File: config.mk
export PLATFORM = ihp-sg13g2
export DESIGN_NAME = serial_rx_fifo_flat
export DESIGN_NICKNAME = d
export VERILOG_FILES = /design/src/rtl/serial_rx_fifo_if.sv /design/src/rtl/serial_rx_fifo.sv /design/src/flat_wrapper.sv
export SDC_FILE = /design/constraint.sdc
export NUM_CORES = 1
export LEC_CHECK = 0
export ABC_AREA = 1
export BUFFER_PORTS_ARGS = -buffer_cell sg13g2_buf_2
export CAP_MARGIN = 20
export CELL_PAD_IN_SITES_DETAIL_PLACEMENT = 1
export CELL_PAD_IN_SITES_GLOBAL_PLACEMENT = 1
export CORE_MARGIN = 25
export CORE_UTILIZATION = 30
export DETAILED_ROUTE_END_ITERATION = 8
export MAX_ROUTING_LAYER = Metal4
export PLACE_DENSITY = 0.61
export REMOVE_ABC_BUFFERS = 1
export SLEW_MARGIN = 20
export SYNTH_ARGS = -nofsm -noshare
export SYNTH_HDL_FRONTEND = slang
export SYNTH_SLANG_ARGS = --single-unit
File: constraint.sdc
create_clock -name i_clk -period 3.9 [get_ports i_clk]
set_input_delay 0.78 -clock i_clk [delete_from_list [all_inputs] [get_ports i_clk]]
set_output_delay 0.78 -clock i_clk [all_outputs]
set_load 0.02 [all_outputs]
File: src/rtl/serial_rx_fifo_if.sv
// Bundle of the write-strobe, pop handshake and status signals of serial_rx_fifo.
// The master side is the environment (UART receiver plus consumer); the FIFO
// itself connects through the slave modport.
interface serial_rx_fifo_if #(
  parameter int DEPTH_LOG2 = 4
);
  logic                  i_wr;
  logic [7:0]            i_data;
  logic                  i_rd;
  logic                  i_clr_ovf;
  logic                  o_valid;
  logic [7:0]            o_data;
  logic [DEPTH_LOG2:0]   o_count;
  logic                  o_full;
  logic                  o_afull;
  logic                  o_overflow;

  modport master (
    output i_wr, i_data, i_rd, i_clr_ovf,
    input  o_valid, o_data, o_count, o_full, o_afull, o_overflow
  );

  modport slave (
    input  i_wr, i_data, i_rd, i_clr_ovf,
    output o_valid, o_data, o_count, o_full, o_afull, o_overflow
  );
endinterface

File: src/rtl/serial_rx_fifo.sv
// Receive-side byte FIFO sitting directly behind serial_rx.
// The UART receiver cannot be stalled, so a write into a full FIFO is dropped
// (unless a pop frees the slot in the same cycle) and a sticky overflow flag
// records the loss. The head byte is presented first-word-fall-through.
module serial_rx_fifo #(
  parameter int DEPTH_LOG2 = 4,
  parameter int AFULL_LVL  = 12
) (
  input logic             i_clk,
  input logic             i_rst,
  serial_rx_fifo_if.slave bus
);

  localparam int PW    = DEPTH_LOG2 + 1;
  localparam int DEPTH = 1 << DEPTH_LOG2;

  localparam logic [PW-1:0] PTR_ONE  = PW'(1);
  localparam logic [PW-1:0] DEPTH_C  = PW'(DEPTH);
  localparam logic [PW-1:0] AFULL_C  = PW'(AFULL_LVL);

  logic [7:0]            mem [DEPTH];
  logic [PW-1:0]         wr_ptr;
  logic [PW-1:0]         rd_ptr;
  logic [PW-1:0]         count;
  logic                  full;
  logic                  empty;
  logic                  do_wr;
  logic                  do_rd;
  logic                  drop;
  logic                  overflow;

  // Occupancy is the modular pointer difference; the extra MSB separates full from empty.
  assign count = wr_ptr - rd_ptr;
  assign full  = (count == DEPTH_C);
  assign empty = (count == '0);

  // A full FIFO can still take a write when the same cycle pops the head.
  assign do_rd = bus.i_rd && !empty;
  assign do_wr = bus.i_wr && (!full || bus.i_rd);
  assign drop  = bus.i_wr && full && !bus.i_rd;

  // Pointer update; reset discards all stored bytes and any concurrent strobe.
  always_ff @(posedge i_clk) begin
    if (i_rst) begin
      wr_ptr <= '0;
      rd_ptr <= '0;
    end else begin
      if (do_wr) wr_ptr <= wr_ptr + PTR_ONE;
      if (do_rd) rd_ptr <= rd_ptr + PTR_ONE;
    end
  end

  // Storage array; not cleared on reset, only written on an accepted byte.
  always_ff @(posedge i_clk) begin
    if (!i_rst && do_wr) mem[wr_ptr[DEPTH_LOG2-1:0]] <= bus.i_data;
  end

  // Sticky loss flag; a drop in the same cycle as a clear keeps it set.
  always_ff @(posedge i_clk) begin
    if (i_rst)              overflow <= 1'b0;
    else if (drop)          overflow <= 1'b1;
    else if (bus.i_clr_ovf) overflow <= 1'b0;
  end

  assign bus.o_valid    = !empty;
  assign bus.o_data     = mem[rd_ptr[DEPTH_LOG2-1:0]];
  assign bus.o_count    = count;
  assign bus.o_full     = full;
  assign bus.o_afull    = (count >= AFULL_C);
  assign bus.o_overflow = overflow;

endmodule

File: src/flat_wrapper.sv
// flat-port wrapper written by rule: the top's interface ports become plain ports
module serial_rx_fifo_flat 
#(
  parameter int DEPTH_LOG2 = 4,
  parameter int AFULL_LVL  = 12
)
  (i_clk, i_rst, bus_i_wr, bus_i_data, bus_i_rd, bus_i_clr_ovf, bus_o_valid, bus_o_data, bus_o_count, bus_o_full, bus_o_afull, bus_o_overflow);
  serial_rx_fifo_if #(.DEPTH_LOG2(DEPTH_LOG2)) bus_i ();
  input logic i_clk;
  input logic i_rst;
  input wire logic [$bits(bus_i.i_wr)-1:0] bus_i_wr;
  input wire logic [$bits(bus_i.i_data)-1:0] bus_i_data;
  input wire logic [$bits(bus_i.i_rd)-1:0] bus_i_rd;
  input wire logic [$bits(bus_i.i_clr_ovf)-1:0] bus_i_clr_ovf;
  output wire logic [$bits(bus_i.o_valid)-1:0] bus_o_valid;
  output wire logic [$bits(bus_i.o_data)-1:0] bus_o_data;
  output wire logic [$bits(bus_i.o_count)-1:0] bus_o_count;
  output wire logic [$bits(bus_i.o_full)-1:0] bus_o_full;
  output wire logic [$bits(bus_i.o_afull)-1:0] bus_o_afull;
  output wire logic [$bits(bus_i.o_overflow)-1:0] bus_o_overflow;
  assign bus_i.i_wr = bus_i_wr;
  assign bus_i.i_data = bus_i_data;
  assign bus_i.i_rd = bus_i_rd;
  assign bus_i.i_clr_ovf = bus_i_clr_ovf;
  assign bus_o_valid = bus_i.o_valid;
  assign bus_o_data = bus_i.o_data;
  assign bus_o_count = bus_i.o_count;
  assign bus_o_full = bus_i.o_full;
  assign bus_o_afull = bus_i.o_afull;
  assign bus_o_overflow = bus_i.o_overflow;
  serial_rx_fifo #(.DEPTH_LOG2(DEPTH_LOG2), .AFULL_LVL(AFULL_LVL)) u_core (.i_clk(i_clk), .i_rst(i_rst), .bus(bus_i));
endmodule
* Yosys cells after proc, flatten, opt, wreduce, memory -nomap -nowiden
Memory sizes are Yosys's and may differ from the RTL's. A register that Yosys moved wholly into a read port is not among the register bits.
Cells that the tools add are included.
** Cells by class
- Add/sub/neg operators :: 3
- $mul :: 0
- Div/mod/pow operators :: 0
- Magnitude comparators :: 1
- Equality and inequality tests :: 1
- Shifts and indexed selects :: 0
- Muxes and demuxes :: 6
- Bitwise logic cells :: 0
- Reductions and logical operators :: 12
** Operator list (count)
- $add A5 B1 Y5 const B :: 2
- $mux W4 :: 2
- $eq A5 B5 Y1 const B :: 1
- $ge A5 B4 Y1 const B :: 1
- $logic_and A1 B1 Y1 :: 5
- $logic_not A5 Y1 :: 1
- $sub A5 B5 Y5 :: 1
- $logic_not A1 Y1 :: 4
- $mux W1 :: 4
- $reduce_bool A2 Y1 :: 1
- $logic_or A1 B1 Y1 :: 1
** Word-level totals
- Bits in registers :: 11
- Latch bits :: 0
- RAM bits :: 128
- Memory bits (read-only) :: 0
- Memories :: 1
** Memory list
- u_core.mem :: words 16, width 8, rd ports 1, clocked after Yosys merged registers in 1, wr ports 1, line serial_rx_fifo.sv:21 : logic [7:0] mem [DEPTH];

* Depth between registers and ports, before layout
Gate-level depths: netlist of the first run.
- Depth after elaboration :: 8
- Depth in mapped cells :: 18
- Mapped depth without buffers :: 16

* Least setup slack after synthesis of the first run
OpenSTA, ideal clock, no wires.
- Path type :: register -> output
- From :: register u_core.wr_ptr[2]
- To :: output port bus_o_full
- Arrival :: 1036 ps
- Slack :: 2084 ps
- Cell stages (with the launch flop) :: 8
- Path buffers :: 1
- Cells stage by stage :: dfrbpq_1 buf_8 xnor2_1 xnor2_1 nor2b_1 nand2b_1 nor2_2 nor2b_1
** On the way
- Longest elaborated chain between the ends :: 2
** RTL lines
- start, declared :: line serial_rx_fifo.sv:22 : logic [PW-1:0] wr_ptr;
- start signal, assigned :: line serial_rx_fifo.sv:48 : if (do_wr) wr_ptr <= wr_ptr + PTR_ONE;
- $sub A5 B5 Y5 :: line serial_rx_fifo.sv:33 : assign count = wr_ptr - rd_ptr;
- named net bus_o_count[2] :: line flat_wrapper.sv:17 : output wire logic [$bits(bus_i.o_count)-1:0] bus_o_count;
- $eq A5 B5 Y1 :: line serial_rx_fifo.sv:34 : assign full = (count == DEPTH_C);
- end, declared :: line flat_wrapper.sv:18 : output wire logic [$bits(bus_i.o_full)-1:0] bus_o_full;
The timed path passes the listed nets, and every way through them passes these cells.

==> summary.md, run 1 <==
| Metric | Value |
|---|---|
| Status | `complete, but fails checks` |
| Failing checks | `fanout limit` |
| Crit end category | `output port` |
| Most frequent cells in the layout | `nand2_1, nand3_1, dfrbpq_1, tiehi, buf_1` |
| Period Utilization, post-route | `72.8%` |
| Minimum clock period | `2.84 ns` |
| Main synth FF type | `dfrbpq_1` |
| Routed len/inst | `26.2 µm` |
| CP Cell Sequence | `buf_1 > buf_1 > buf_1 > buf_1 > buf_1 > nand2_1 > nand3_1 > nand3_1 > and2_1 > a22oi_1 > buf_2` |
| Share of cells above drive strength 1 | `around 8.6%` |
| Final Cell Area | `0.0166 mm²` |
| Hold slack | `0.284 ns` |
| Final setup viols | `0` |
| GRT Resource Usage Total | `approximately 8.4%` |
| CTS tree | `built` |
| Syn_area_per_cell | `14.5 µm²` |
| Post-Place Cell Area | `between 0.015 and 0.02 mm²` |
| Worst-path clk slew | `0.03 ns` |
| H-Tree Depth | `5` |
| Fmax | `352 MHz` |
| CP required | `3.12 ns` |
| Largest net degree at the start of global routing | `17` |
| N_taps | `0` |
| Final net count | `1210` |
| Post-DP HPWL | `24000 µm` |
| Max-slew violations | `0` |
| Routed wire length | `31700 µm` |
| Max-cap violations | `0` |
| Port Buffers | `29` |
| # rows | `between 50 and 60` |
| IO Count | `30` |
| Root Buffer | `buf_8` |
| Worst-skew pair later-pin latency | `0.37 ns` |
| Clock skew | `0.00836 ns` |
| WS Path Type | `register to output port` |
| Die Height | `266 µm` |
| DRC violations left | `0` |
| Pwr dens | `between 200 and 300 mW/mm²` |
| Mapped Area | `0.0140 mm²` |
| Critical Path Max Stage Delay | `0.21 ns` |
| Layout area overhead | `18.6%` |
| Max FO, Critical Path | `8` |
| Most common cell after layout, fill and taps aside | `nand2_1` |
| N_diodes | `0` |
| Hold buffer count at CTS | `0` |
| First-pass GRT wire length | `~50000 µm` |
| Max transition margin | `about 81%` |
| Initial core utilization | `30.7%` |
| Number of fill cells | `3340` |
| # clock sinks | `143` |
| CP top delay family | `buffers and inverters` |
| CTS buffer count | `49` |
| Final hold violations | `0` |
| Maximum vdd ir drop | `5460 µV` |
| Setup tns final | `0 ns` |
| Register area share after synthesis | `50.1%` |
| Die X | `about 270 µm` |
| Initial antenna violation count | `0` |
| Mapped Cells | `between 900 and 1k` |
| CP startpoint kind | `register` |
| CORE AREA | `between 0.04 and 0.05 mm²` |
| Post-CTS Resized | `0` |
| Hold Path Class | `register to register` |
| Total die area | `roughly 0.071 mm²` |
| Vias/cell | `5.43` |
| Final Total Pwr | `0.00448 W` |
| DR pass1 iterations | `4` |
| Fin util | `36.4%` |
| Crit-path slowest cell | `dfrbpq_1` |
| Lkg Pwr | `1770 nW` |
| Distinct cells, synth | `25` |
| Clock buffer depth | `3` |
| Syn. warnings | `1` |
| Worst path buffer plus inverter count | `6` |
| Worst-margin pin slew | `just under 0.5 ns` |
| DRT iter0 DRCs | `about 240` |
| Post-CTS setup buffer count | `0` |
| Worst path arrival time | `2.06 ns` |
| #FFs+latches synth | `143` |
| Final GP Congestion | `0.573` |
| Unrepaired setup endpoints after global routing | `no` |
| Antenna viol nets, final | `0` |
| Critical path's most frequent cell | `buf_1` |
| Max-fanout violation count | `1` |
| Grt total ovfl | `0` |
| Detailed-route via count | `between 6k and 7k` |
| Vias in the first global route | `~7.3k` |
-- logic make-up (layout without fill, tap and decap cells) --
kind of cell              Yosys count  in the layout  share of synthesized area [%]
buffers and inverters             143            246                           9.10
and+or+nand+nor                   539            539                           31.2
other                               1            143                         0.0519
DFF                               143            143                           50.1
AOI/OAI and AO/OA                 129            129                           8.47
xor gates and xnor gates           10             10                           1.04
-- final timing paths --
kind | from | endpoint | slack [ns] | cells past startpoint
max reg2reg | u_core.wr_ptr[0] | u_core.mem[2][4] | 1.52 | 15
min reg2reg | u_core.mem[12][4] | u_core.mem[12][4] | 0.28 | 2
min | u_core.mem[12][4] | u_core.mem[12][4] | 0.28 | 2
max | register | bus_o_data[6] | 1.06 | 11
-- routing by layer --
layer	wire, µm	GRT usage [%]	part of all wire, %	vias up
Metal4	283	0	0.89	0
Metal3	14900	10.5	47	40
Metal1	-	-	-	3567
Metal5	0	-	0	-
Metal2	16500	14.3	52	2958
-- metrics by stage --
| stage | setup WS, ns | instances |
|---|---|---|
| final | 1.06 | 1210 |
| after global routing | 0.850 | 1210 |
| after CTS | 1.01 | 1210 |
| after detailed placement | 1.37 | 1146 |
| after global placement | 1.42 | 1146 |
| after floorplan | 0.929 | 1030 |
-- flip-flops by register name, indices dropped and copies added (netlist names), named ones only --
register / flops
u_core.mem: 128
u_core.wr_ptr: 5
u_core.bus.o_overflow: 1
u_core.rd_ptr: 5
-- power by group --
| group | internal (W) | switching [W] | total [W] |
|---|---|---|---|
| combinational | 0.000161 | 0.000311 | 0.000473 |
| clock | 0.00123 | 0.000552 | 0.00178 |
| sequential | 0.00217 | 0.0000538 | 0.00223 |
-- layout make-up --
cell class | count | area, µm² | area share [%]
repair buffers | 116 | 894 | 5.39
multi-input cells | 678 | 5700 | 34.3
inverters | 66 | 367 | 2.21
clock inverters | 15 | 81.6 | 0.492
tie cells | 143 | 1040 | 6.26
flip-flops and latches | 143 | 7010 | 42.2
clock buffers | 49 | 1500 | 9.07
-- tightest hold or removal path, cell delays in order, from the launching register on --
cell      delay, ns
dfrbpq_1       0.17
nand2_1        0.04
nand2_1        0.04
-- Yosys cell counts (4+ instances only) --
cell | n | share of area (%)
inv_1 | 64 | 2.5
nand2_1 | 294 | 15
nor3_1 | 9 | 0.58
nor2b_1 | 6 | 0.39
a22oi_1 | 6 | 0.47
buf_1 | 41 | 2.1
buf_4 | 9 | 0.93
xor2_1 | 4 | 0.42
dfrbpq_1 | 143 | 50
xnor2_1 | 6 | 0.62
o21ai_1 | 66 | 4.3
nor2_1 | 21 | 1.1
buf_8 | 16 | 2.7
nand2b_1 | 10 | 0.65
buf_2 | 11 | 0.71
a21oi_1 | 56 | 3.6
nand3_1 | 173 | 11
nand2_2 | 17 | 1.3
nor2_2 | 4 | 0.31
No activity file was read; power rests on OpenSTA's default activity.
==> run 2: changes to the inputs <==
--- a/config.mk
+++ b/config.mk
@@ -5,7 +5,7 @@
 export SDC_FILE = /design/constraint.sdc
 export NUM_CORES = 1
 export LEC_CHECK = 0
-export ABC_AREA = 1
+export ABC_AREA = 0
 export BUFFER_PORTS_ARGS = -buffer_cell sg13g2_buf_2
 export CAP_MARGIN = 20
 export CELL_PAD_IN_SITES_DETAIL_PLACEMENT = 1
@@ -14,7 +14,7 @@
 export CORE_UTILIZATION = 30
 export DETAILED_ROUTE_END_ITERATION = 8
 export MAX_ROUTING_LAYER = Metal4
-export PLACE_DENSITY = 0.61
+export PLACE_DENSITY = 0.58
 export REMOVE_ABC_BUFFERS = 1
 export SLEW_MARGIN = 20
 export SYNTH_ARGS = -nofsm -noshare
==> constraint.sdc (replaced) <==
create_clock -name i_clk -period 2.65 [get_ports i_clk]
set_input_delay 0.53 -clock i_clk [delete_from_list [all_inputs] [get_ports i_clk]]
set_output_delay 0.53 -clock i_clk [all_outputs]
set_load 0.02 [all_outputs]
==> run 2 against run 1 <==
  * Hold slack gained 0.031 ns
  * The run still ends with fanout limit unresolved
  * Highest routed layer unchanged
  * Critical endpoint is now u_core.mem[15][5]
  * Largest cell class unchanged
  * Utilization up 0.97 points
  * Register-to-register slack worse by 1.3 ns
  * Clock power rose by 46%
  * Setup slack worse by 0.87 ns
  * Routed wire length fell by 23%
==> summary.md, run 2 <==
| Metric | Value |
|---|---|
| Status | `complete, but fails checks` |
| Failing checks | `fanout limit` |
| Vias/cell | `5.92 (+9.2%)` |
| Largest net degree at the start of global routing | `17 (unchanged)` |
| Final net count | `709 (-41%)` |
| Worst-path clk slew | `0.03 ns (about the same)` |
| # rows | `53 (-5.4%)` |
| CTS tree | `built` |
| Initial core utilization | `30.7% (about the same)` |
| Worst path buffer plus inverter count | `2 (-4)` |
| Max-fanout violation count | `1 (unchanged)` |
| Final hold violations | `0 (unchanged)` |
| Max-slew violations | `0 (unchanged)` |
| Die X | `254 µm (-4.4%)` |
| Root Buffer | `buf_8` |
| N_taps | `0 (unchanged)` |
| CP Cell Sequence | `nand2b_1 > a221oi_1 > nor3_1 > o21ai_1 > nand2b_1 > buf_2 > buf_1 > nand3_1 > mux2_1` |
| CTS buffer count | `49 (unchanged)` |
| IO Count | `30 (unchanged)` |
| Layout area overhead | `21.9%` |
| Distinct cells, synth | `28 (+12%)` |
| Mapped Area | `0.0125 mm² (-10%)` |
| Port Buffers | `29 (unchanged)` |
| Worst-skew pair later-pin latency | `0.37 ns (about the same)` |
| # clock sinks | `143 (unchanged)` |
| H-Tree Depth | `5 (unchanged)` |
| Multi-input logic area | `0.00494 mm² (-13%)` |
| Period Utilization, post-route | `between 90% and 100%` |
| Most frequent cells in the layout | `dfrbpq_1, tiehi, mux2_1` |
| Hold buffer count at CTS | `0 (unchanged)` |
| Post-CTS Resized | `0 (unchanged)` |
| Number of fill cells | `2679 (-20%)` |
| Share of cells above drive strength 1 | `13.0% (+4.4 points)` |
| Crit-path slowest cell | `nand3_1` |
| Critical path's most frequent cell | `nand2b_1` |
| First-pass GRT wire length | `37300 µm (-24%)` |
| Post-DP HPWL | `16800 µm (-30%)` |
| Clock buffer depth | `3 (unchanged)` |
| Post-Place Setup Slack | `0.107 ns (-1.27 ns)` |
| Final setup viols | `0 (unchanged)` |
| DRC violations left | `0 (unchanged)` |
| Die Height | `254 µm (-4.4%)` |
| Final GP Congestion | `0.586 (+2.3%)` |
| Ranking of synthesized cells by area | `dfrbpq_1, mux2_1, mux4_1` |
| Fmax | `408 MHz` |
| Antenna viol nets, final | `0 (unchanged)` |
| Total die area | `0.0647 mm² (-8.5%)` |
| Pwr dens | `441 mW/mm² (+63%)` |
| Max transition margin | `61.8% (-19 points)` |
| CP startpoint kind | `register` |
| Maximum vdd ir drop | `3240 µV (-41%)` |
| WS Path Type | `register to register` |
| Crit end category | `register` |
| Storage cell area | `0.00701 mm² (unchanged)` |
| Number of flip-flops in the largest register | `128 (unchanged)` |
| Initial antenna violation count | `0 (unchanged)` |
| Mapped Cells | `483 (-50%)` |
| Detailed-route via count | `4199 (-36%)` |
| CP required | `2.89 ns (-0.23 ns)` |
| N_diodes | `0 (unchanged)` |
| DP Cell Count | `639 (-44%)` |
| #FFs+latches synth | `143 (unchanged)` |
| Worst-margin pin slew | `0.957 ns (+0.471 ns)` |
| Main synth FF type | `dfrbpq_1` |
| Yosys top cell area share | `56.0% (+5.9 points)` |
| Final setup margin | `0.196 ns (-0.866 ns)` |
| CORE AREA | `0.0408 mm² (-10%)` |
| Commonest cells post-synth | `dfrbpq_1, mux2_1, mux4_1` |
| Post-CTS setup buffer count | `0 (unchanged)` |
| Syn. warnings | `1 (unchanged)` |
| Clock skew | `0.00637 ns (-0.00199 ns)` |
| Setup slack, reg-to-reg | `0.20 ns (-1.32 ns)` |
| Max FO, Critical Path | `8 (unchanged)` |
| DRT iter0 DRCs | `158 (-34%)` |
| Vias in the first global route | `4801 (-34%)` |
| Max-cap violations | `0 (unchanged)` |
| Grt total ovfl | `0 (unchanged)` |
| Register area share after synthesis | `56.0% (+5.9 points)` |
| GRT Resource Usage Total | `7.12% (-1.3 points)` |
| Setup tns final | `0 ns (unchanged)` |
| DR pass1 iterations | `4 (unchanged)` |
| Count leader, synth | `dfrbpq_1` |
| Critical Path Max Stage Delay | `0.66 ns (+0.45 ns)` |
| Yosys top cell by area | `dfrbpq_1` |
| Minimum clock period | `roughly 2.5 ns` |
| Routed len/inst | `34.5 µm (+32%)` |
| Lkg Pwr | `1630 nW (-7.6%)` |
| Syn_area_per_cell | `25.9 µm² (+79%)` |
| Unrepaired setup endpoints after global routing | `no` |
| Routed wire length | `24500 µm (-23%)` |
| Final Instance Count excl. Fillers | `709 (-41%)` |
| Hold Path Class | `register to register` |
| CP top delay family | `simple AND/OR/NAND/NOR gates` |
| Worst path arrival time | `2.70 ns (+0.64 ns)` |
run 2: cell types whose count changed after synthesis, sizes merged, moves of 6 or more:
cell   previous run  this run
a22oi             6         0
nand2           311         6
nand3           173        17
mux4              0        40
a21oi            56         6
buf              77        53
inv              66         9
nor2             25        16
mux2              0       131
o21ai            66         8
run 2: cell families after synthesis:
kind of cell,after synthesis,share of synthesized area [%]
simple gates,75,5.39
mux,171,31.2
other cells,1,0.0580
flops,143,56.0
compound gates,19,1.55
xor+xnor,12,1.39
buf+inv,62,4.48
run 2: layout make-up:
| cell class | count | area share, % |
|---|---|---|
| flip-flops and latches | 143 | 45.9 |
| clock buffers | 49 | 9.86 |
| multi-input cells | 277 | 32.4 |
| inverters | 9 | 0.321 |
| repair buffers | 73 | 4.14 |
| clock inverters | 15 | 0.535 |
| tie cells | 143 | 6.80 |
run 2: where the power goes:
| part | total (W) | switching (W) | internal [W] |
|---|---|---|---|
| clock network | 0.00260 | 0.000789 | 0.00180 |
| logic | 0.000882 | 0.000399 | 0.000482 |
| registers | 0.00326 | 0.0000975 | 0.00316 |
| total | 0.00673 | 0.00129 | 0.00545 |
run 2: path summary, 6_finish.rpt:
check,from,endpoint,cells past startpoint
min,u_core.mem[14][7],u_core.mem[14][7],1
max reg2reg,u_core.wr_ptr[1],u_core.mem[15][5],9
min reg2reg,u_core.mem[14][7],u_core.mem[14][7],1
max,u_core.wr_ptr[1],u_core.mem[15][5],9
run 2: routing by layer:
layer | vias up | wire (µm) | GRT usage [%]
Metal1 | 2205 | - | -
Metal2 | 1957 | 13000 | 12.4
Metal3 | 37 | 11000 | 8.55
Metal4 | 0 | 451 | 0
Metal5 | - | 0 | -
run 2: per-stage QoR:
step / area, µm² / hold WS [ns] / total power (W) / utilization (%)
after floorplan: 13000 / 0.299 / 0.00389 / -
after global placement: 13600 / 0.308 / 0.00416 / 33.3
after detailed placement: 13600 / 0.310 / 0.00417 / 33.3
after CTS: 15200 / 0.319 / 0.00679 / 37.2
after global routing: 15300 / 0.326 / 0.00697 / 37.4
final: 15300 / 0.315 / 0.00673 / 37.4
==> run 3: changes to the inputs <==
--- a/config.mk
+++ b/config.mk
@@ -14,7 +14,7 @@
 export CORE_UTILIZATION = 30
 export DETAILED_ROUTE_END_ITERATION = 8
 export MAX_ROUTING_LAYER = Metal4
-export PLACE_DENSITY = 0.58
+export PLACE_DENSITY_LB_ADDON = 0.1
 export REMOVE_ABC_BUFFERS = 1
 export SLEW_MARGIN = 20
 export SYNTH_ARGS = -nofsm -noshare
==> run 3 against run 2 <==
  * The run still ends with fanout limit unresolved
  * Design area is 0.68% higher
  * Flip-flop and latch count stayed put
  * Die area is the same
  * Clock-buffer cell count unchanged
  * Sequential power about the same
  * Cell count increased by 1.1%
  * Via count decreased by 0.81%
  * Hold slack hardly changed
  * First-iteration DRC count fell by 27%
  * Clock power is essentially flat
  * Routed wire length rose by 1.3%
  * Critical path type unchanged
==> summary.md, run 3 (synthesis gave the netlist of run 2 again) <==
| Metric | Value |
|---|---|
| Crit end category | `register` |
| Pwr dens | `438 mW/mm² (-0.75%)` |
| Final setup viols | `0 (unchanged)` |
| Total die area | `0.0647 mm² (unchanged)` |
| DR pass1 iterations | `4 (unchanged)` |
| Vias/cell | `5.81 (-1.9%)` |
| Fmax | `430 MHz (+5.4%)` |
| WS Path Type | `register to register` |
| Final net count | `717 (+1.1%)` |
| Die X | `254 µm (unchanged)` |
| Final Total Pwr | `0.00673 W (about the same)` |
| First-pass GRT wire length | `37600 µm (+0.97%)` |
| Vias in the first global route | `4808 (+0.15%)` |
| DRT iter0 DRCs | `116 (-27%)` |
| Max-cap violations | `0 (unchanged)` |
| Routed wire length | `24800 µm (+1.3%)` |
| Routed len/inst | `34.6 µm (+0.21%)` |
| Most frequent cells in the layout | `dfrbpq_1, tiehi, mux2_1` |
| Worst-path clk slew | `0.02 ns (about the same)` |
| IO Count | `30 (unchanged)` |
| Hold slack | `0.315 ns (-0.0000970 ns)` |
| N_diodes | `0 (unchanged)` |
| Hold buffer count at CTS | `0 (unchanged)` |
| DRC violations left | `0 (unchanged)` |
| Metal2 wire length | `13100 µm (+1.1%)` |
| CORE AREA | `0.0408 mm² (unchanged)` |
| Max-fanout violation count | `1 (unchanged)` |
| Final hold violations | `0 (unchanged)` |
| Lkg Pwr | `1630 nW (about the same)` |
| DR WL Metal3 | `11500 µm (+4.6%)` |
| Max FO, Critical Path | `8 (unchanged)` |
| H-Tree Depth | `5 (unchanged)` |
| Detailed-route via count | `4165 (-0.81%)` |
| Grt total ovfl | `0 (unchanged)` |
| CTS tree | `built` |
| Final GP Congestion | `0.585 (-0.14%)` |
| CP startpoint kind | `register` |
| Post-CTS Resized | `0 (unchanged)` |
| Top routing layer used | `Metal4` |
| N_taps | `0 (unchanged)` |
| Setup tns final | `0 ns (unchanged)` |
| Initial antenna violation count | `0 (unchanged)` |
| Minimum clock period | `2.33 ns (-0.126 ns)` |
| # clock sinks | `143 (unchanged)` |
| Initial core utilization | `30.7% (unchanged)` |
| Failing checks | `fanout limit` |
| Die Height | `254 µm (unchanged)` |
| DP Cell Count | `647 (+1.3%)` |
| Max transition margin | `61.7% (-0.13 points)` |
| Final Instance Count excl. Fillers | `717 (+1.1%)` |
| # rows | `53 (unchanged)` |
| Share of cells above drive strength 1 | `12.6% (-0.42 points)` |
| Root Buffer | `buf_8` |
| Worst-skew pair later-pin latency | `0.37 ns (about the same)` |
| Post-CTS setup buffer count | `0 (unchanged)` |
| GRT Resource Usage Total | `7.32% (+0.20 points)` |
| Maximum vdd ir drop | `3230 µV (-0.21%)` |
| Metal4 routed WL | `130 µm (-71%)` |
| CP required | `2.90 ns (about the same)` |
| Clock buffer depth | `3 (unchanged)` |
| Number of flip-flops in the largest register | `128 (unchanged)` |
| Period Utilization, post-route | `87.9% (-4.7 points)` |
| Post-DP HPWL | `17900 µm (+6.4%)` |
| Antenna viol nets, final | `0 (unchanged)` |
| Max-slew violations | `0 (unchanged)` |
| Unrepaired setup endpoints after global routing | `no` |
| CTS buffer count | `49 (unchanged)` |
| Worst path arrival time | `2.57 ns (-0.13 ns)` |
| Worst-margin pin slew | `0.961 ns (+0.00318 ns)` |
| Port Buffers | `29 (unchanged)` |
| Hold Path Class | `register to register` |
| Status | `complete, but fails checks` |
| Layout area overhead | `22.7%` |
| Clock skew | `0.00490 ns (-0.00147 ns)` |
| Largest net degree at the start of global routing | `17 (unchanged)` |
-- run 3: changes by cell type in the layout (fill, tap and decap cells not counted) --
cell	delta
buf_8	+3
buf_4	+1
buf_2	-6
buf_1	+10
-- run 3: final timing paths --
kind | startpoint | to | slack (ns) | depth (start not counted)
hold reg to reg | u_core.mem[8][0] | u_core.mem[8][0] | 0.32 | 1
hold / removal | u_core.mem[8][0] | u_core.mem[8][0] | 0.32 | 1
setup / recovery | u_core.rd_ptr[2] | u_core.mem[14][4] | 0.32 | 9
setup reg to reg | u_core.rd_ptr[2] | u_core.mem[14][4] | 0.32 | 9
-- run 3: routing by layer --
metal | GRT usage (%) | vias to the layer above
Metal4 | 0 | 0
Metal5 | - | -
Metal3 | 8.89 | 31
Metal2 | 12.6 | 1912
Metal1 | - | 2222
-- run 3: where the power goes --
part | switching (W) | internal (W)
clock | 0.000791 | 0.00181
combinational | 0.000384 | 0.000483
sequential | 0.000104 | 0.00316
-- run 3: critical path, cell delays in order (launching register included) --
cell and delay [ns]:
dfrbpq_1 0.27, nor2b_2 0.11, nor4_1 0.23, nor3_1 0.10, o21ai_1 0.19, nand2b_1 0.17, buf_1 0.17, buf_1 0.16
nand3_1 0.56, mux2_1 0.25
-- run 3: cell type report --
cell class / instances / area (µm²)
sequential: 143 / 7010
clock buffer: 49 / 1500
fill: 2660 / 25400
multi-input combinational: 277 / 4940
clock inverter: 15 / 81.6
tie: 143 / 1040
inverter: 9 / 49.0
timing repair buffer: 81 / 735
-- run 3: stage by stage --
step,cell area (µm²),utilization [%],setup WS [ns]
4_1_cts,15300,37.4,0.0856
3_5_place_dp,13700,33.5,0.120
2_1_floorplan,13000,-,0.480
6_report,15400,37.7,0.322
3_3_place_gp,13700,33.5,0.186
5_1_grt,15400,37.7,0.0118
